### config.mk
export PLATFORM = asap7
export DESIGN_NAME = accel_smoother
export DESIGN_NICKNAME = d
export VERILOG_FILES = /design/src/rtl/accel_smoother.sv
export SDC_FILE = /design/constraint.sdc
export NUM_CORES = 1
export LEC_CHECK = 0
export ABC_AREA = 1
export BUFFER_PORTS_ARGS = -buffer_cell BUFx2_ASAP7_75t_R
export CORE_ASPECT_RATIO = 0.7
export CORE_MARGIN = 1
export CORE_UTILIZATION = 55
export CORNER = BC
export CTS_CLUSTER_DIAMETER = 8
export DETAILED_ROUTE_END_ITERATION = 12
export PLACE_DENSITY_LB_ADDON = 0.05
export SLEW_MARGIN = 15
export SYNTH_ARGS = -nofsm -noshare
export SYNTH_HDL_FRONTEND = slang
export SYNTH_SLANG_ARGS = --single-unit
export TNS_END_PERCENT = 100
### constraint.sdc
# times in ps, capacitances in fF
create_clock -name clock -period 424 [get_ports clock]
set_input_delay 84.8 -clock clock [delete_from_list [all_inputs] [get_ports clock]]
set_output_delay 84.8 -clock clock [all_outputs]
set_load 5 [all_outputs]
### src/rtl/accel_smoother.sv
// Purpose: 2^LOG2_DEPTH-tap boxcar average of signed X/Y tilt samples (circular buffer + running sum per axis).
// Latency: smooth_outx/y and smooth_valid are registered, one cycle after the accepted sample.
// Backpressure: none; a sample may arrive every cycle and each one is absorbed and (once primed) produces its own pulse.
// Optional: define ACCEL_DEADZONE_EN to force averaged results with |avg| <= DEADZONE to zero.
module accel_smoother #(
  parameter int WIDTH      = 10,
  parameter int LOG2_DEPTH = 3,
  parameter int DEADZONE   = 4
) (
  input  logic                    clock,
  input  logic                    reset,
  input  logic                    sample_valid,
  input  logic signed [WIDTH-1:0] accel_x,
  input  logic signed [WIDTH-1:0] accel_y,
  output logic signed [WIDTH-1:0] smooth_outx,
  output logic signed [WIDTH-1:0] smooth_outy,
  output logic                    smooth_valid,
  output logic                    primed,
  output logic [LOG2_DEPTH:0]     fill_count
);

  localparam int DEPTH = 1 << LOG2_DEPTH;
  // Sum of DEPTH WIDTH-bit samples needs exactly LOG2_DEPTH extra bits.
  localparam int SW    = WIDTH + LOG2_DEPTH;

  localparam logic [LOG2_DEPTH:0]   FILL_ONE  = (LOG2_DEPTH+1)'(1);
  localparam logic [LOG2_DEPTH:0]   FILL_LAST = (LOG2_DEPTH+1)'(DEPTH - 1);
  localparam logic [LOG2_DEPTH-1:0] PTR_ONE   = LOG2_DEPTH'(1);

`ifdef ACCEL_DEADZONE_EN
  localparam bit DZ_EN = 1'b1;
`else
  localparam bit DZ_EN = 1'b0;
`endif

  localparam logic signed [WIDTH-1:0] DZ_POS = WIDTH'(DEADZONE);
  localparam logic signed [WIDTH-1:0] DZ_NEG = -DZ_POS;

  typedef enum logic {
    ST_FILL = 1'b0,
    ST_RUN  = 1'b1
  } state_t;

  state_t                  state_q, state_d;
  logic signed [WIDTH-1:0] buf_x_q [DEPTH];
  logic signed [WIDTH-1:0] buf_x_d [DEPTH];
  logic signed [WIDTH-1:0] buf_y_q [DEPTH];
  logic signed [WIDTH-1:0] buf_y_d [DEPTH];
  logic signed [SW-1:0]    sum_x_q, sum_x_d;
  logic signed [SW-1:0]    sum_y_q, sum_y_d;
  logic [LOG2_DEPTH-1:0]   wr_ptr_q, wr_ptr_d;
  logic [LOG2_DEPTH:0]     fill_count_q, fill_count_d;
  logic                    primed_q, primed_d;
  logic                    smooth_valid_q, smooth_valid_d;
  logic signed [WIDTH-1:0] smooth_outx_q, smooth_outx_d;
  logic signed [WIDTH-1:0] smooth_outy_q, smooth_outy_d;

  logic signed [SW-1:0]    sum_x_nxt, sum_y_nxt;
  logic signed [WIDTH-1:0] avg_x, avg_y;

  // Sign-extend a sample to running-sum width.
  function automatic logic signed [SW-1:0] sext(input logic signed [WIDTH-1:0] v);
    return {{LOG2_DEPTH{v[WIDTH-1]}}, v};
  endfunction

  // Optional dead-zone shaping of one averaged axis; sums and buffer never see it.
  function automatic logic signed [WIDTH-1:0] shape(input logic signed [WIDTH-1:0] v);
    if (DZ_EN && (v >= DZ_NEG) && (v <= DZ_POS)) begin
      return '0;
    end
    return v;
  endfunction

  // Running-sum update and average for the sample currently presented.
  always_comb begin
    sum_x_nxt = sum_x_q + sext(accel_x) - sext(buf_x_q[wr_ptr_q]);
    sum_y_nxt = sum_y_q + sext(accel_y) - sext(buf_y_q[wr_ptr_q]);
    // Taking the upper WIDTH bits is the arithmetic shift right by LOG2_DEPTH
    // (floor toward -inf); the result always fits, so no saturation.
    avg_x     = sum_x_nxt[SW-1:LOG2_DEPTH];
    avg_y     = sum_y_nxt[SW-1:LOG2_DEPTH];
  end

  // Next-state, window update and output strobe (FILL until the window is full, then RUN).
  always_comb begin
    state_d        = state_q;
    buf_x_d        = buf_x_q;
    buf_y_d        = buf_y_q;
    sum_x_d        = sum_x_q;
    sum_y_d        = sum_y_q;
    wr_ptr_d       = wr_ptr_q;
    fill_count_d   = fill_count_q;
    primed_d       = primed_q;
    smooth_valid_d = 1'b0;
    smooth_outx_d  = smooth_outx_q;
    smooth_outy_d  = smooth_outy_q;

    if (sample_valid) begin
      buf_x_d[wr_ptr_q] = accel_x;
      buf_y_d[wr_ptr_q] = accel_y;
      sum_x_d           = sum_x_nxt;
      sum_y_d           = sum_y_nxt;
      wr_ptr_d          = wr_ptr_q + PTR_ONE;

      unique case (state_q)
        ST_FILL: begin
          fill_count_d = fill_count_q + FILL_ONE;
          // The sample that completes the window also yields the first output.
          if (fill_count_q == FILL_LAST) begin
            state_d        = ST_RUN;
            primed_d       = 1'b1;
            smooth_valid_d = 1'b1;
            smooth_outx_d  = shape(avg_x);
            smooth_outy_d  = shape(avg_y);
          end
        end
        ST_RUN: begin
          smooth_valid_d = 1'b1;
          smooth_outx_d  = shape(avg_x);
          smooth_outy_d  = shape(avg_y);
        end
        default: begin
          state_d = ST_FILL;
        end
      endcase
    end
  end

  // State register; reset wins over a coincident sample, which is dropped.
  always_ff @(posedge clock) begin
    if (reset) begin
      state_q        <= ST_FILL;
      for (int i = 0; i < DEPTH; i++) begin
        buf_x_q[i] <= '0;
        buf_y_q[i] <= '0;
      end
      sum_x_q        <= '0;
      sum_y_q        <= '0;
      wr_ptr_q       <= '0;
      fill_count_q   <= '0;
      primed_q       <= 1'b0;
      smooth_valid_q <= 1'b0;
      smooth_outx_q  <= '0;
      smooth_outy_q  <= '0;
    end else begin
      state_q        <= state_d;
      buf_x_q        <= buf_x_d;
      buf_y_q        <= buf_y_d;
      sum_x_q        <= sum_x_d;
      sum_y_q        <= sum_y_d;
      wr_ptr_q       <= wr_ptr_d;
      fill_count_q   <= fill_count_d;
      primed_q       <= primed_d;
      smooth_valid_q <= smooth_valid_d;
      smooth_outx_q  <= smooth_outx_d;
      smooth_outy_q  <= smooth_outy_d;
    end
  end

  assign smooth_outx  = smooth_outx_q;
  assign smooth_outy  = smooth_outy_q;
  assign smooth_valid = smooth_valid_q;
  assign primed       = primed_q;
  assign fill_count   = fill_count_q;

endmodule
* Word-level counts from Yosys, hierarchy flattened
Index checks and enable logic that the tools add are counted.
Word-level totals: output and inout port bits 26, register bits 216, logic and storage cells 60, bits of input ports 23
Cells by class: equal/unequal tests 2, reductions and logical operators 5, add/subtract/negate cells 6, multiplexer cells 17, bitwise gates (word level) 3, magnitude comparators 2
Operators by type and width (number):
- bitwise mux 80 bit | 2
- two-way mux 10 bit | 7
- binary-select mux 10 bit (select 3 bit) | 2
- case mux 10 bit (2 select lines) | 2
- demux 10 bit (select 3 bit) | 1
- adder 13 x 10 -> 13 bit | 2
- subtractor 13 x 10 -> 13 bit | 2
- adder 4 x 1 -> 4 bit (second input constant) | 1
- == test 4 x 3 -> 1 bit (second input constant) | 1
- >= comparator 4 bit (second input constant) | 1
- < comparator 4 x 1 -> 1 bit (second input constant) | 1
- inverter 3 -> 4 bit | 1
- AND reduction 2 bit | 2
- adder 3 x 1 -> 3 bit (second input constant) | 1
- AND reduction 3 bit | 1
- two-way mux 1 bit | 2
- inequality test 2 bit (second input constant) | 1
- inverter 1 bit | 2
- case mux 1 bit (2 select lines) | 1
- OR reduction 2 bit | 1
- logical AND 1 bit | 1

* Depth between registers and ports, before layout
Gate-level depths: netlist of the first run.
depth in word-level cells 7, mapped depth 19, gate-level depth less buffers 16

* Worst setup path after synthesis of the first run
OpenSTA, ideal clock, no wires.
path type reg-to-reg, start point register wr_ptr_q[0], end point register smooth_outx_q[7] (netlist: smooth_outx[7]), data arrival time 411.0 ps, slack -1.7 ps, stages on the path, launching flop included 20, buffers on the path 3, library setup time 14.7 ps, required time 409.3 ps, period minus slack after synthesis 425.7 ps, path through DFFHQNx1 BUFx6f INVx4 NOR2x1 BUFx2 INVx1 BUFx2 OA21x2 OA21x2 AOI22x1 FAx1 INVx1 FAx1 AO21x1 AO21x1 AO21x1 AO21x1 AO21x1 XNOR2x2 AOI21x1
On the way: cells in the longest elaborated chain, start to end 7
Ends and longest elaborated chain:
- start, declared | RTL line 51 | logic [LOG2_DEPTH-1:0] wr_ptr_q, wr_ptr_d;
- start signal, assigned | RTL line 151 | wr_ptr_q <= wr_ptr_d;
- inverter 3 -> 4 bit (not written as such) * | RTL line 76 | sum_x_nxt = sum_x_q + sext(accel_x) - sext(buf_x_q[wr_ptr_q]);
- binary-select mux 10 bit (select 3 bit) * | RTL line 76
- two-way mux 10 bit (not written as such) * (2 in a row) | RTL line 76
- subtractor 13 x 10 -> 13 bit * | RTL line 76
- two-way mux 10 bit | RTL line 109 | if (fill_count_q == FILL_LAST) begin
- case mux 10 bit (2 select lines) * | RTL line 105 | unique case (state_q)
- end signal, assigned | RTL line 155 | smooth_outx_q <= smooth_outx_d;
- end, declared | RTL line 55 | logic signed [WIDTH-1:0] smooth_outx_q, smooth_outx_d;
Every way passes the cells marked *; elsewhere a longest branch is shown, timed or not. The select of a mux whose other input is x is not followed. A chain may end at the register's enable or synchronous reset.

* Final worst setup path of the first run
start point register wr_ptr_q[1], end point register smooth_outy_q[9] (netlist: smooth_outy[9])
On the way: cells in the longest elaborated chain, start to end 7
Ends and longest elaborated chain:
- inverter 3 -> 4 bit (not written as such) * | RTL line 77 | sum_y_nxt = sum_y_q + sext(accel_y) - sext(buf_y_q[wr_ptr_q]);
- binary-select mux 10 bit (select 3 bit) * | RTL line 77
- two-way mux 10 bit (not written as such) * (2 in a row) | RTL line 77
- subtractor 13 x 10 -> 13 bit * | RTL line 77
- two-way mux 10 bit | RTL line 109
- case mux 10 bit (2 select lines) * | RTL line 105
- end signal, assigned | RTL line 156 | smooth_outy_q <= smooth_outy_d;
- end, declared | RTL line 56 | logic signed [WIDTH-1:0] smooth_outy_q, smooth_outy_d;
Marked as above.

==> impl_metrics.json, run 1 <==
{
  "outcome": "finished, final reports clean",
  "rsz0062_at_grt": "no",
  "crit-reg2reg-launch": "wr_ptr_q[1]",
  "critPathMaxStageDelay_ps": 68,
  "die_h_um": 16.5,
  "multi_input_gate_area_um2": 88.8,
  "tns_ps": 0,
  "vias_in_the_first_global_route": 9934,
  "dr.first_iter.drc_count": 245,
  "routedWlPerCell_um": 2.39,
  "post_cts.repair.setup_buffers": 0,
  "gr-usage-all-layers": 0.109,
  "top_fanout_value_on_the_critical_path": 11,
  "wirelength_m2_um": 1460,
  "ff2ff_setup_slack_ps": 20,
  "synth_ff_type": "DFFHQNx1_ASAP7_75t_R",
  "path_cells": "INVx1 > BUFx3 > AO21x1 > AO21x1 > OA21x2 > OA21x2 > AOI22x1 > FAx1 > XNOR2x2 > NOR2x1 > AO21x1 > OR2x2 > OA21x2 > XOR2x2 > AOI21x1",
  "pin_count_of_the_biggest_net_entering_global_routing": 88,
  "filler_cells_inserted": 1559,
  "ff2ff_path_depth": 15,
  "routed_wl_um": 3330,
  "cp-start-kind": "flip-flop",
  "synthSimpleGateAreaFrac": 0.151,
  "power_leakage_uw": 0.108,
  "cts-htree-levels": 1,
  "combinational_fraction_of_design_power": 0.441,
  "compound_gate_fraction_of_synth_area": 0.314,
  "placeableCoreArea_um2": 295,
  "critPathKind": "reg2reg",
  "timing.hold.worst.start": "sample_valid",
  "design.die.area_um2": 374,
  "register_area_um2": 63.0,
  "ant_nets": 0,
  "cts_root_buf": "BUFx4_ASAP7_75t_R",
  "remaining_drc_errors": 0,
  "clkLatencyLatePin_ps": 75,
  "post_synth_fa_ha_maj_area_fraction": 0.0345,
  "ctsResizeCount": 0,
  "grt_first_pass_wirelength_um": 5250,
  "syn_area_per_cell_um2": 0.130,
  "min_to": "smooth_valid",
  "power.total_uw": 2620,
  "endpoint_kind": "flip-flop",
  "synth_seq_cells": 216,
  "final-hold-violation-count": 0,
  "wl_m3_um": 1500,
  "fin_crit_sh": 0.952,
  "power.clock.fraction": 0.212,
  "slew_headroom": 0.551,
  "final-setup-viol-count": 0,
  "first_pass_iters": 4,
  "die_width_um": 22.7,
  "numClockSinks": 216,
  "layout.cell_area.non_filler_um2": 172,
  "tritoncts": "done",
  "hold_path_class": "in2reg",
  "net_switching_fraction_of_the_power": 0.344,
  "count_of_input_and_output_buffers": 48,
  "cell_internal_pwr_uw": 1720,
  "timing.rr.end": "smooth_outy[9]",
  "combinational_family_with_the_most_area_after_synthesis": "compound AO/OA/AOI/OAI gates",
  "async_reset_ff_frac": 0,
  "data_required_critical_path_ps": 481,
  "powerDensity_mw_per_mm2": 15200,
  "grt_remaining_overflow": 0,
  "detail_route.vias_per_cell": 7.98,
  "synthXorXnorAreaFrac": 0.0391,
  "initial_core_util": 0.559,
  "max_freq_ghz": 2.48,
  "critPathArrivalTime_ps": 461,
  "fin_worst_skew_ps": 6.34,
  "ir_drop_mv": 5.33,
  "detailroute.via_count": 11100,
  "dr_wl_m4_um": 287,
  "drive_above_1_share": 0.313,
  "post_synth_num_cell_types": 31,
  "hold-path-cell-count": 2,
  "total_clock_buffers_created_by_cts": 25,
  "boundaryPins": 49,
  "placement.cell_area_um2": 167,
  "ys_warn_count": 1,
  "number_of_standard_cell_rows_in_the_floorplan": 53,
  "syn2layout_area_growth_pct": 4.54,
  "holdBufCountCts": 0,
  "worst-slew-pin-transition_ps": 144,
  "synthCells": 1269,
  "hold_slack_ps": 34.5,
  "clockBufferDepth": 3,
  "syn-cell-area_um2": 165,
  "slew_viol_final": 0,
  "timing.final.crit_period_ps": 404,
  "seq_power_share": 0.347,
  "detailed_place_hpwl_um": 2180,
  "synthesis.nets": 1316,
  "globalplace.congestion": 0.564,
  "yosysSeqAreaShare": 0.382,
  "switchingPower_uw": 900,
  "clk_pin_slew_ps": 12,
  "critical_path_slowest_stage_cell": "FAx1_ASAP7_75t_R",
  "final_net_count": 1325,
  "n_antenna_cell": 0,
  "drv_cap": 0
}
cell families (layout without fill, tap and decap cells):
logic type,after synthesis,in the layout
xor gates and xnor gates,40,40
DFF,216,216
adders and majority gates,30,30
AOI/OAI and AO/OA,472,472
and+or+nand+nor,282,282
buffers and inverters,229,247
worst max path at each step:
| stage | startpoint | to | slack [ps] |
|---|---|---|---|
| 6_report | wr_ptr_q[1] | smooth_outy[9] | 20 |
| 5_1_grt | wr_ptr_q[0] | smooth_outx[7] | 4 |
| 4_1_cts | wr_ptr_q[1] | smooth_outy[9] | 22 |
| 3_5_place_dp | wr_ptr_q[1] | sum_y_q[12] | 25 |
| 3_3_place_gp | wr_ptr_q[1] | sum_y_q[10] | 30 |
| 2_1_floorplan | wr_ptr_q[0] | smooth_outx[7] | 7 |
flip-flops by register name, summed over array words and instances, names as in the netlist:
name          flops
primed            1
smooth_outx      10
buf_x_q          80
buf_y_q          80
sum_y_q          13
smooth_outy      10
wr_ptr_q          3
smooth_valid      1
sum_x_q          13
state_q           1
fill_count        4
cell type report:
type,count,share of cell area
Clock buffer,34,0.0282
Clock inverter,2,0.00101
Inverter,134,0.0344
Multi-Input combinational cell,824,0.515
Sequential cell,216,0.365
Tap cell,106,0.0179
Timing Repair Buffer,77,0.0384
power groups by stage:
stage / clock [µW] / combinational [µW] / sequential, µW
floorplan: 0 / 1060 / 926
detailed placement: 0 / 1150 / 932
global route: 584 / 1200 / 911
CTS: 559 / 1160 / 909
finish: 554 / 1150 / 908
global placement: 0 / 1150 / 933
synth_stat cells (16+ instances only):
cell type | count | area, µm²
OA211x2_ASAP7_75t_R | 164 | 19.1
AND2x2_ASAP7_75t_R | 35 | 3.06
AOI21x1_ASAP7_75t_R | 68 | 7.93
DFFHQNx1_ASAP7_75t_R | 216 | 63.0
INVx1_ASAP7_75t_R | 133 | 5.82
AO21x1_ASAP7_75t_R | 141 | 12.3
NAND2x1_ASAP7_75t_R | 191 | 16.7
NOR2x1_ASAP7_75t_R | 38 | 3.32
OAI21x1_ASAP7_75t_R | 21 | 2.45
BUFx2_ASAP7_75t_R | 89 | 6.49
AOI22x1_ASAP7_75t_R | 16 | 2.33
FAx1_ASAP7_75t_R | 24 | 4.90
OA21x2_ASAP7_75t_R | 41 | 4.18
XOR2x2_ASAP7_75t_R | 24 | 3.85
metal layers:
metal  GRT usage  part of all wire
M2         0.287              0.44
M3         0.206              0.45
M4        0.0222             0.086
M5        0.0156             0.023
M6             0                 0
M7             0                 0
cells in the final DEF, fill, tap and decap left out, types with 5 or more instances in the layout:
master | Yosys | final
AO221x1_ASAP7_75t_R | 14 | 14
BUFx3_ASAP7_75t_R | 3 | 19
INVx1_ASAP7_75t_R | 133 | 131
FAx1_ASAP7_75t_R | 24 | 24
AOI221x1_ASAP7_75t_R | 5 | 5
XNOR2x2_ASAP7_75t_R | 14 | 14
NOR2x1_ASAP7_75t_R | 38 | 38
AOI22x1_ASAP7_75t_R | 16 | 16
OA211x2_ASAP7_75t_R | 164 | 164
XOR2x2_ASAP7_75t_R | 24 | 24
AND3x1_ASAP7_75t_R | 12 | 12
AND2x2_ASAP7_75t_R | 35 | 35
BUFx8_ASAP7_75t_R | 0 | 22
DFFHQNx1_ASAP7_75t_R | 216 | 216
MAJx2_ASAP7_75t_R | 6 | 6
OAI21x1_ASAP7_75t_R | 21 | 21
BUFx6f_ASAP7_75t_R | 1 | 10
AOI21x1_ASAP7_75t_R | 68 | 68
BUFx2_ASAP7_75t_R | 89 | 56
AO21x1_ASAP7_75t_R | 141 | 141
NAND2x1_ASAP7_75t_R | 191 | 191
OA21x2_ASAP7_75t_R | 41 | 41
stage by stage:
step,std cells,utilization,setup slack (ps)
6_report,1393,0.584,20.2
5_1_grt,1393,0.584,3.65
4_1_cts,1393,0.584,22.4
3_5_place_dp,1357,0.567,24.7
3_3_place_gp,1357,0.567,30.1
2_1_floorplan,1269,-,6.79
critical path: cells and delay by family (launching register included):
| family | cells | cell delay, ps |
|---|---|---|
| fa+ha+maj | 1 | 68 |
| buf+inv | 2 | 60 |
| compound gates | 8 | 125 |
| simple gates | 2 | 27 |
| xor+xnor | 2 | 55 |
| flops | 1 | 47 |
(Power assumes the default switching activity.)
==> run 2, diff against run 1 <==
--- a/config.mk
+++ b/config.mk
@@ -9,7 +9,7 @@
 export BUFFER_PORTS_ARGS = -buffer_cell BUFx2_ASAP7_75t_R
 export CORE_ASPECT_RATIO = 0.7
 export CORE_MARGIN = 1
-export CORE_UTILIZATION = 55
+export CORE_UTILIZATION = 48
 export CORNER = BC
 export CTS_CLUSTER_DIAMETER = 8
 export DETAILED_ROUTE_END_ITERATION = 12
==> constraint.sdc (replaced) <==
# times in ps, capacitances in fF
create_clock -name clock -period 424 [get_ports clock]
set_input_delay 42.4 -clock clock [delete_from_list [all_inputs] [get_ports clock]]
set_output_delay 42.4 -clock clock [all_outputs]
set_load 5 [all_outputs]
==> impl_metrics.json, run 2 (synthesis results as in run 1) <==
{
  "critPathMaxStageDelay_ps": 53,
  "total_clock_buffers_created_by_cts": 15,
  "cts_root_buf": "BUFx8_ASAP7_75t_R",
  "fin_crit_sh": 0.945,
  "power_leakage_uw": 0.110,
  "detail_route.vias_per_cell": 7.87,
  "rsz0062_at_grt": "no",
  "worstPathBufferInverterCount": 3,
  "grt_remaining_overflow": 0,
  "ir_drop_mv": 7.97,
  "filler_cells_inserted": 1807,
  "tritoncts": "done",
  "top_fanout_value_on_the_critical_path": 18,
  "powerDensity_mw_per_mm2": 15500,
  "grt_first_pass_wirelength_um": 5290,
  "endpoint_kind": "flip-flop",
  "boundaryPins": 49,
  "cp-start-kind": "flip-flop",
  "clkLatencyLatePin_ps": 64,
  "critPathArrivalTime_ps": 448,
  "hold_path_class": "in2reg",
  "globalplace.congestion": 0.541,
  "clk_pin_slew_ps": 18,
  "detailed_place_hpwl_um": 2270,
  "first_pass_iters": 4,
  "routed_wl_um": 3380,
  "worst-slew-pin-transition_ps": 139,
  "numClockSinks": 216,
  "ant_nets": 0,
  "detailroute.via_count": 11000,
  "outcome": "finished, final reports clean",
  "clockBufferDepth": 3,
  "max_freq_ghz": 2.50,
  "design.die.area_um2": 423,
  "n_antenna_cell": 0,
  "power.total_uw": 2700,
  "slew_viol_final": 0,
  "gr-usage-all-layers": 0.0965,
  "initial_core_util": 0.485,
  "critical_path_slowest_stage_cell": "DFFHQNx1_ASAP7_75t_R",
  "critical_path.top_delay_family": "compound AO/OA/AOI/OAI gates",
  "count_of_input_and_output_buffers": 48,
  "final_core_util": 0.515,
  "drv_cap": 0,
  "crit_top_cell": "AO21x1_ASAP7_75t_R",
  "final-setup-viol-count": 0,
  "mostFrequentLayoutCells": "DFFHQNx1_ASAP7_75t_R (216), NAND2x1_ASAP7_75t_R (191), OA211x2_ASAP7_75t_R (164)",
  "fin_worst_skew_ps": 6.08,
  "tns_ps": 0,
  "slew_headroom": 0.565,
  "pin_count_of_the_biggest_net_entering_global_routing": 46,
  "remaining_drc_errors": 0,
  "dr.first_iter.drc_count": 269,
  "timing.final.crit_period_ps": 401,
  "drive_above_1_share": 0.312,
  "die_width_um": 24.2,
  "most_common_library_cell_in_the_layout_ignoring_fill_and_taps": "DFFHQNx1_ASAP7_75t_R",
  "syn2layout_area_growth_pct": 6.11,
  "number_of_standard_cell_rows_in_the_floorplan": 57,
  "critPathKind": "reg2reg",
  "path_cells": "INVx4 > NOR2x1 > INVx2 > OA21x2 > OA21x2 > AOI22x1 > FAx1 > INVx1 > FAx1 > AO21x1 > AO21x1 > AO21x1 > AO21x1 > AO21x1 > XOR2x2 > AOI21x1",
  "reg.largest.list": "buf_x_q: 80 flops, buf_y_q: 80 flops",
  "holdBufCountCts": 0,
  "die_h_um": 17.5,
  "routedWlPerCell_um": 2.41,
  "ctsResizeCount": 0,
  "vias_in_the_first_global_route": 9882,
  "final-hold-violation-count": 0,
  "post_cts.repair.setup_buffers": 0,
  "data_required_critical_path_ps": 471,
  "cts-htree-levels": 1,
  "final_net_count": 1323,
  "placeableCoreArea_um2": 340
}
[run 2: cell count changes in the layout (fill, tap and decap cells not counted), moves of 4 or more]
cell | previous run | this run
BUFx8_ASAP7_75t_R | 22 | 3
BUFx16f_ASAP7_75t_R | 0 | 12
BUFx2_ASAP7_75t_R | 56 | 48
BUFx3_ASAP7_75t_R | 19 | 23
BUFx6f_ASAP7_75t_R | 10 | 14
[run 2: final cells by class]
type	instances	area, µm²	share of cell area
Inverter	134	5.93	0.0339
Tap cell	114	3.32	0.0190
Multi-Input combinational cell	824	88.8	0.507
Clock buffer	15	4.37	0.0250
Timing Repair Buffer	85	7.55	0.0432
Sequential cell	216	63.0	0.360
Clock inverter	10	2.07	0.0118
[run 2: worst paths after layout]
path                       start              to  slack, ps  cells past startpoint
setup / recovery     wr_ptr_q[0]     sum_y_q[10]         23                     16
setup reg to reg     wr_ptr_q[0]     sum_y_q[10]         23                     16
hold reg to reg   smooth_outy[4]  smooth_outy[4]         45                      2
hold / removal        accel_x[4]     buf_x_q[54]          8                      2
[run 2: power breakdown]
group / switching, µW / internal (µW) / leakage (µW)
logic: 579 / 581 / 0.0697
registers: 50.1 / 856 / 0.0354
clock network: 325 / 314 / 0.00540
total: 954 / 1750 / 0.110
[run 2: per-stage QoR]
step / setup WS (ps) / hold slack, ps / cells / instance area (µm²)
3_3_place_gp: 32.7 / 45.2 / 1373 / 169
3_5_place_dp: 28.8 / 45.2 / 1373 / 169
5_1_grt: 5.77 / 3.94 / 1398 / 175
2_1_floorplan: 6.79 / 44.1 / 1269 / 165
4_1_cts: 24.5 / 6.46 / 1398 / 175
6_report: 23.3 / 7.71 / 1398 / 175
[run 2: worst register-to-register path, stage by stage, from the launching register on]
cell and delay (ps):
DFFHQNx1_ASAP7_75t_R 53, INVx4_ASAP7_75t_R 11, NOR2x1_ASAP7_75t_R 13, INVx2_ASAP7_75t_R 33, OA21x2_ASAP7_75t_R 26, OA21x2_ASAP7_75t_R 16
AOI22x1_ASAP7_75t_R 9, FAx1_ASAP7_75t_R 46, INVx1_ASAP7_75t_R 23, FAx1_ASAP7_75t_R 23, AO21x1_ASAP7_75t_R 20, AO21x1_ASAP7_75t_R 20
AO21x1_ASAP7_75t_R 21, AO21x1_ASAP7_75t_R 20, AO21x1_ASAP7_75t_R 18, XOR2x2_ASAP7_75t_R 22, AOI21x1_ASAP7_75t_R 9
[run 2: routing by layer]
metal / wire length, µm / part of all wire / vias to the layer above / global-route usage
M3: 1550 / 0.46 / 445 / 0.186
M7: 0 / 0 / - / 0
M6: 0 / 0 / 0 / 0
M2: 1560 / 0.46 / 6227 / 0.255
M4: 201 / 0.060 / 64 / 0.0169
M1: - / - / 4265 / -
M5: 66 / 0.020 / 2 / 0.0125
==> run 3, diff against run 2 <==
--- a/config.mk
+++ b/config.mk
@@ -13,6 +13,7 @@
 export CORNER = BC
 export CTS_CLUSTER_DIAMETER = 8
 export DETAILED_ROUTE_END_ITERATION = 12
+export HOLD_SLACK_MARGIN = 10.0
 export PLACE_DENSITY_LB_ADDON = 0.05
 export SLEW_MARGIN = 15
 export SYNTH_ARGS = -nofsm -noshare
==> constraint.sdc (replaced) <==
# times in ps, capacitances in fF
create_clock -name clock -period 447 [get_ports clock]
set_input_delay 44.7 -clock clock [delete_from_list [all_inputs] [get_ports clock]]
set_output_delay 44.7 -clock clock [all_outputs]
set_load 5 [all_outputs]
==> impl_metrics.json, run 3 (synthesis results as in run 1) <==
{
  "outcome": "finished, final reports clean",
  "detail_route.vias_per_cell": 8.02,
  "n_antenna_cell": 0,
  "final-instance-count-excl-fill": 1403,
  "hold_path_class": "in2reg",
  "grt_first_pass_wirelength_um": 5440,
  "path_cells": "BUFx3 > AO21x1 > AO21x1 > OA21x2 > OA21x2 > AOI22x1 > FAx1 > INVx1 > FAx1 > AO21x1 > AO21x1 > AO21x1 > AO21x1 > AO21x1 > XOR2x2 > AOI21x1",
  "initial_core_util": 0.485,
  "critical_path.top_delay_family": "compound AO/OA/AOI/OAI gates",
  "final-hold-violation-count": 0,
  "routedWlPerCell_um": 2.50,
  "detailed_place_hpwl_um": 2270,
  "top_fanout_value_on_the_critical_path": 23,
  "max_freq_ghz": 2.39,
  "grt_remaining_overflow": 0,
  "mostFrequentLayoutCells": "DFFHQNx1_ASAP7_75t_R (216), NAND2x1_ASAP7_75t_R (191), OA211x2_ASAP7_75t_R (164)",
  "pin_count_of_the_biggest_net_entering_global_routing": 127,
  "timing.final.crit_period_ps": 419,
  "power_leakage_uw": 0.109,
  "cp-start-kind": "flip-flop",
  "powerDensity_mw_per_mm2": 14800,
  "globalplace.congestion": 0.530,
  "count_of_input_and_output_buffers": 48,
  "placement.cell_area_um2": 167,
  "critPathMaxStageDelay_ps": 53,
  "tritoncts": "done",
  "crit_top_cell": "AO21x1_ASAP7_75t_R",
  "routed_wl_um": 3510,
  "layout.cell_area.non_filler_um2": 174,
  "numClockSinks": 216,
  "drv_cap": 0,
  "worst-slew-pin-transition_ps": 221,
  "reg.largest.list": "buf_x_q: 80 flops, buf_y_q: 80 flops",
  "tns_ps": 0,
  "final_net_count": 1328,
  "ir_drop_mv": 7.51,
  "critical_path_slowest_stage_cell": "DFFHQNx1_ASAP7_75t_R",
  "die_h_um": 17.5,
  "filler_cells_inserted": 1780,
  "final_core_util": 0.512,
  "data_required_critical_path_ps": 494,
  "total_clock_buffers_created_by_cts": 15,
  "rsz0062_at_grt": "no",
  "fin_crit_sh": 0.938,
  "syn2layout_area_growth_pct": 5.56,
  "number_of_standard_cell_rows_in_the_floorplan": 57,
  "clkLatencyLatePin_ps": 64,
  "gr-usage-all-layers": 0.100,
  "first_pass_iters": 4,
  "endpoint_kind": "flip-flop",
  "final-setup-viol-count": 0,
  "fin_worst_skew_ps": 7.54,
  "worstPathBufferInverterCount": 2,
  "critPathKind": "reg2reg",
  "slew_headroom": 0.311,
  "cts-htree-levels": 1,
  "remaining_drc_errors": 0,
  "vias_in_the_first_global_route": 9901,
  "boundaryPins": 49,
  "ant_nets": 0,
  "critPathArrivalTime_ps": 466,
  "dr.first_iter.drc_count": 296,
  "die_width_um": 24.2,
  "slew_viol_final": 0,
  "drive_above_1_share": 0.313,
  "clockBufferDepth": 3,
  "dp.cells": 1367,
  "most_common_library_cell_in_the_layout_ignoring_fill_and_taps": "DFFHQNx1_ASAP7_75t_R",
  "detailroute.via_count": 11200,
  "placeableCoreArea_um2": 340,
  "design.die.area_um2": 423,
  "cts_root_buf": "BUFx8_ASAP7_75t_R",
  "clk_pin_slew_ps": 18
}
==> run 3: changes by cell type in the layout (fill, tap and decap cells not counted), sizes merged <==
cell     before  now
INV         140  137
CKINVDC       4    1
BUF         100  111
==> run 3: layout make-up <==
type,count,area (µm²),share of cell area
multi-input combinational,824,88.8,0.510
clock buffer,21,5.18,0.0297
timing repair buffer,90,7.25,0.0416
clock inverter,4,0.685,0.00394
tap,114,3.32,0.0191
sequential,216,63.0,0.362
inverter,134,5.92,0.0340
==> run 3: worst paths after layout <==
path	from	end	slack [ps]	depth (start not counted)
max	wr_ptr_q[0]	smooth_outy[7]	28	16
min	accel_x[2]	buf_x_q[12]	13	2
max reg2reg	wr_ptr_q[0]	smooth_outy[7]	28	16
min reg2reg	primed	primed	45	2
==> run 3: power by group <==
group	total [µW]	leakage [µW]	switching [µW]	internal, µW
clock network	611	0.00545	285	327
logic	1100	0.0686	553	547
registers	860	0.0354	47.8	812
total	2570	0.109	885	1690
==> run 3: per-layer routing <==
layer  share of wire  track usage  wire length (µm)
M7                 0            0                 0
M6                 0            0                 0
M5             0.018       0.0126                63
M4             0.068       0.0172               238
M3              0.45        0.190              1590
M2              0.46        0.268              1610
==> run 3: timing repair <==
action                    in CTS  in global routing
setup buffers                  0                  0
hold buffers                   9                  2
hold endpoints to repair      47                  4
resized for setup              0                  0
==> run 3: per-stage QoR <==
stage          hold WS (ps)  power, µW  setup slack (ps)
6_report               13.3       2570              27.9
5_1_grt                10.5       2650              11.9
4_1_cts                10.4       2580              33.2
3_5_place_dp           45.1       1980              37.7
3_3_place_gp           45.0       1980              42.5
2_1_floorplan          44.1       1880              21.3
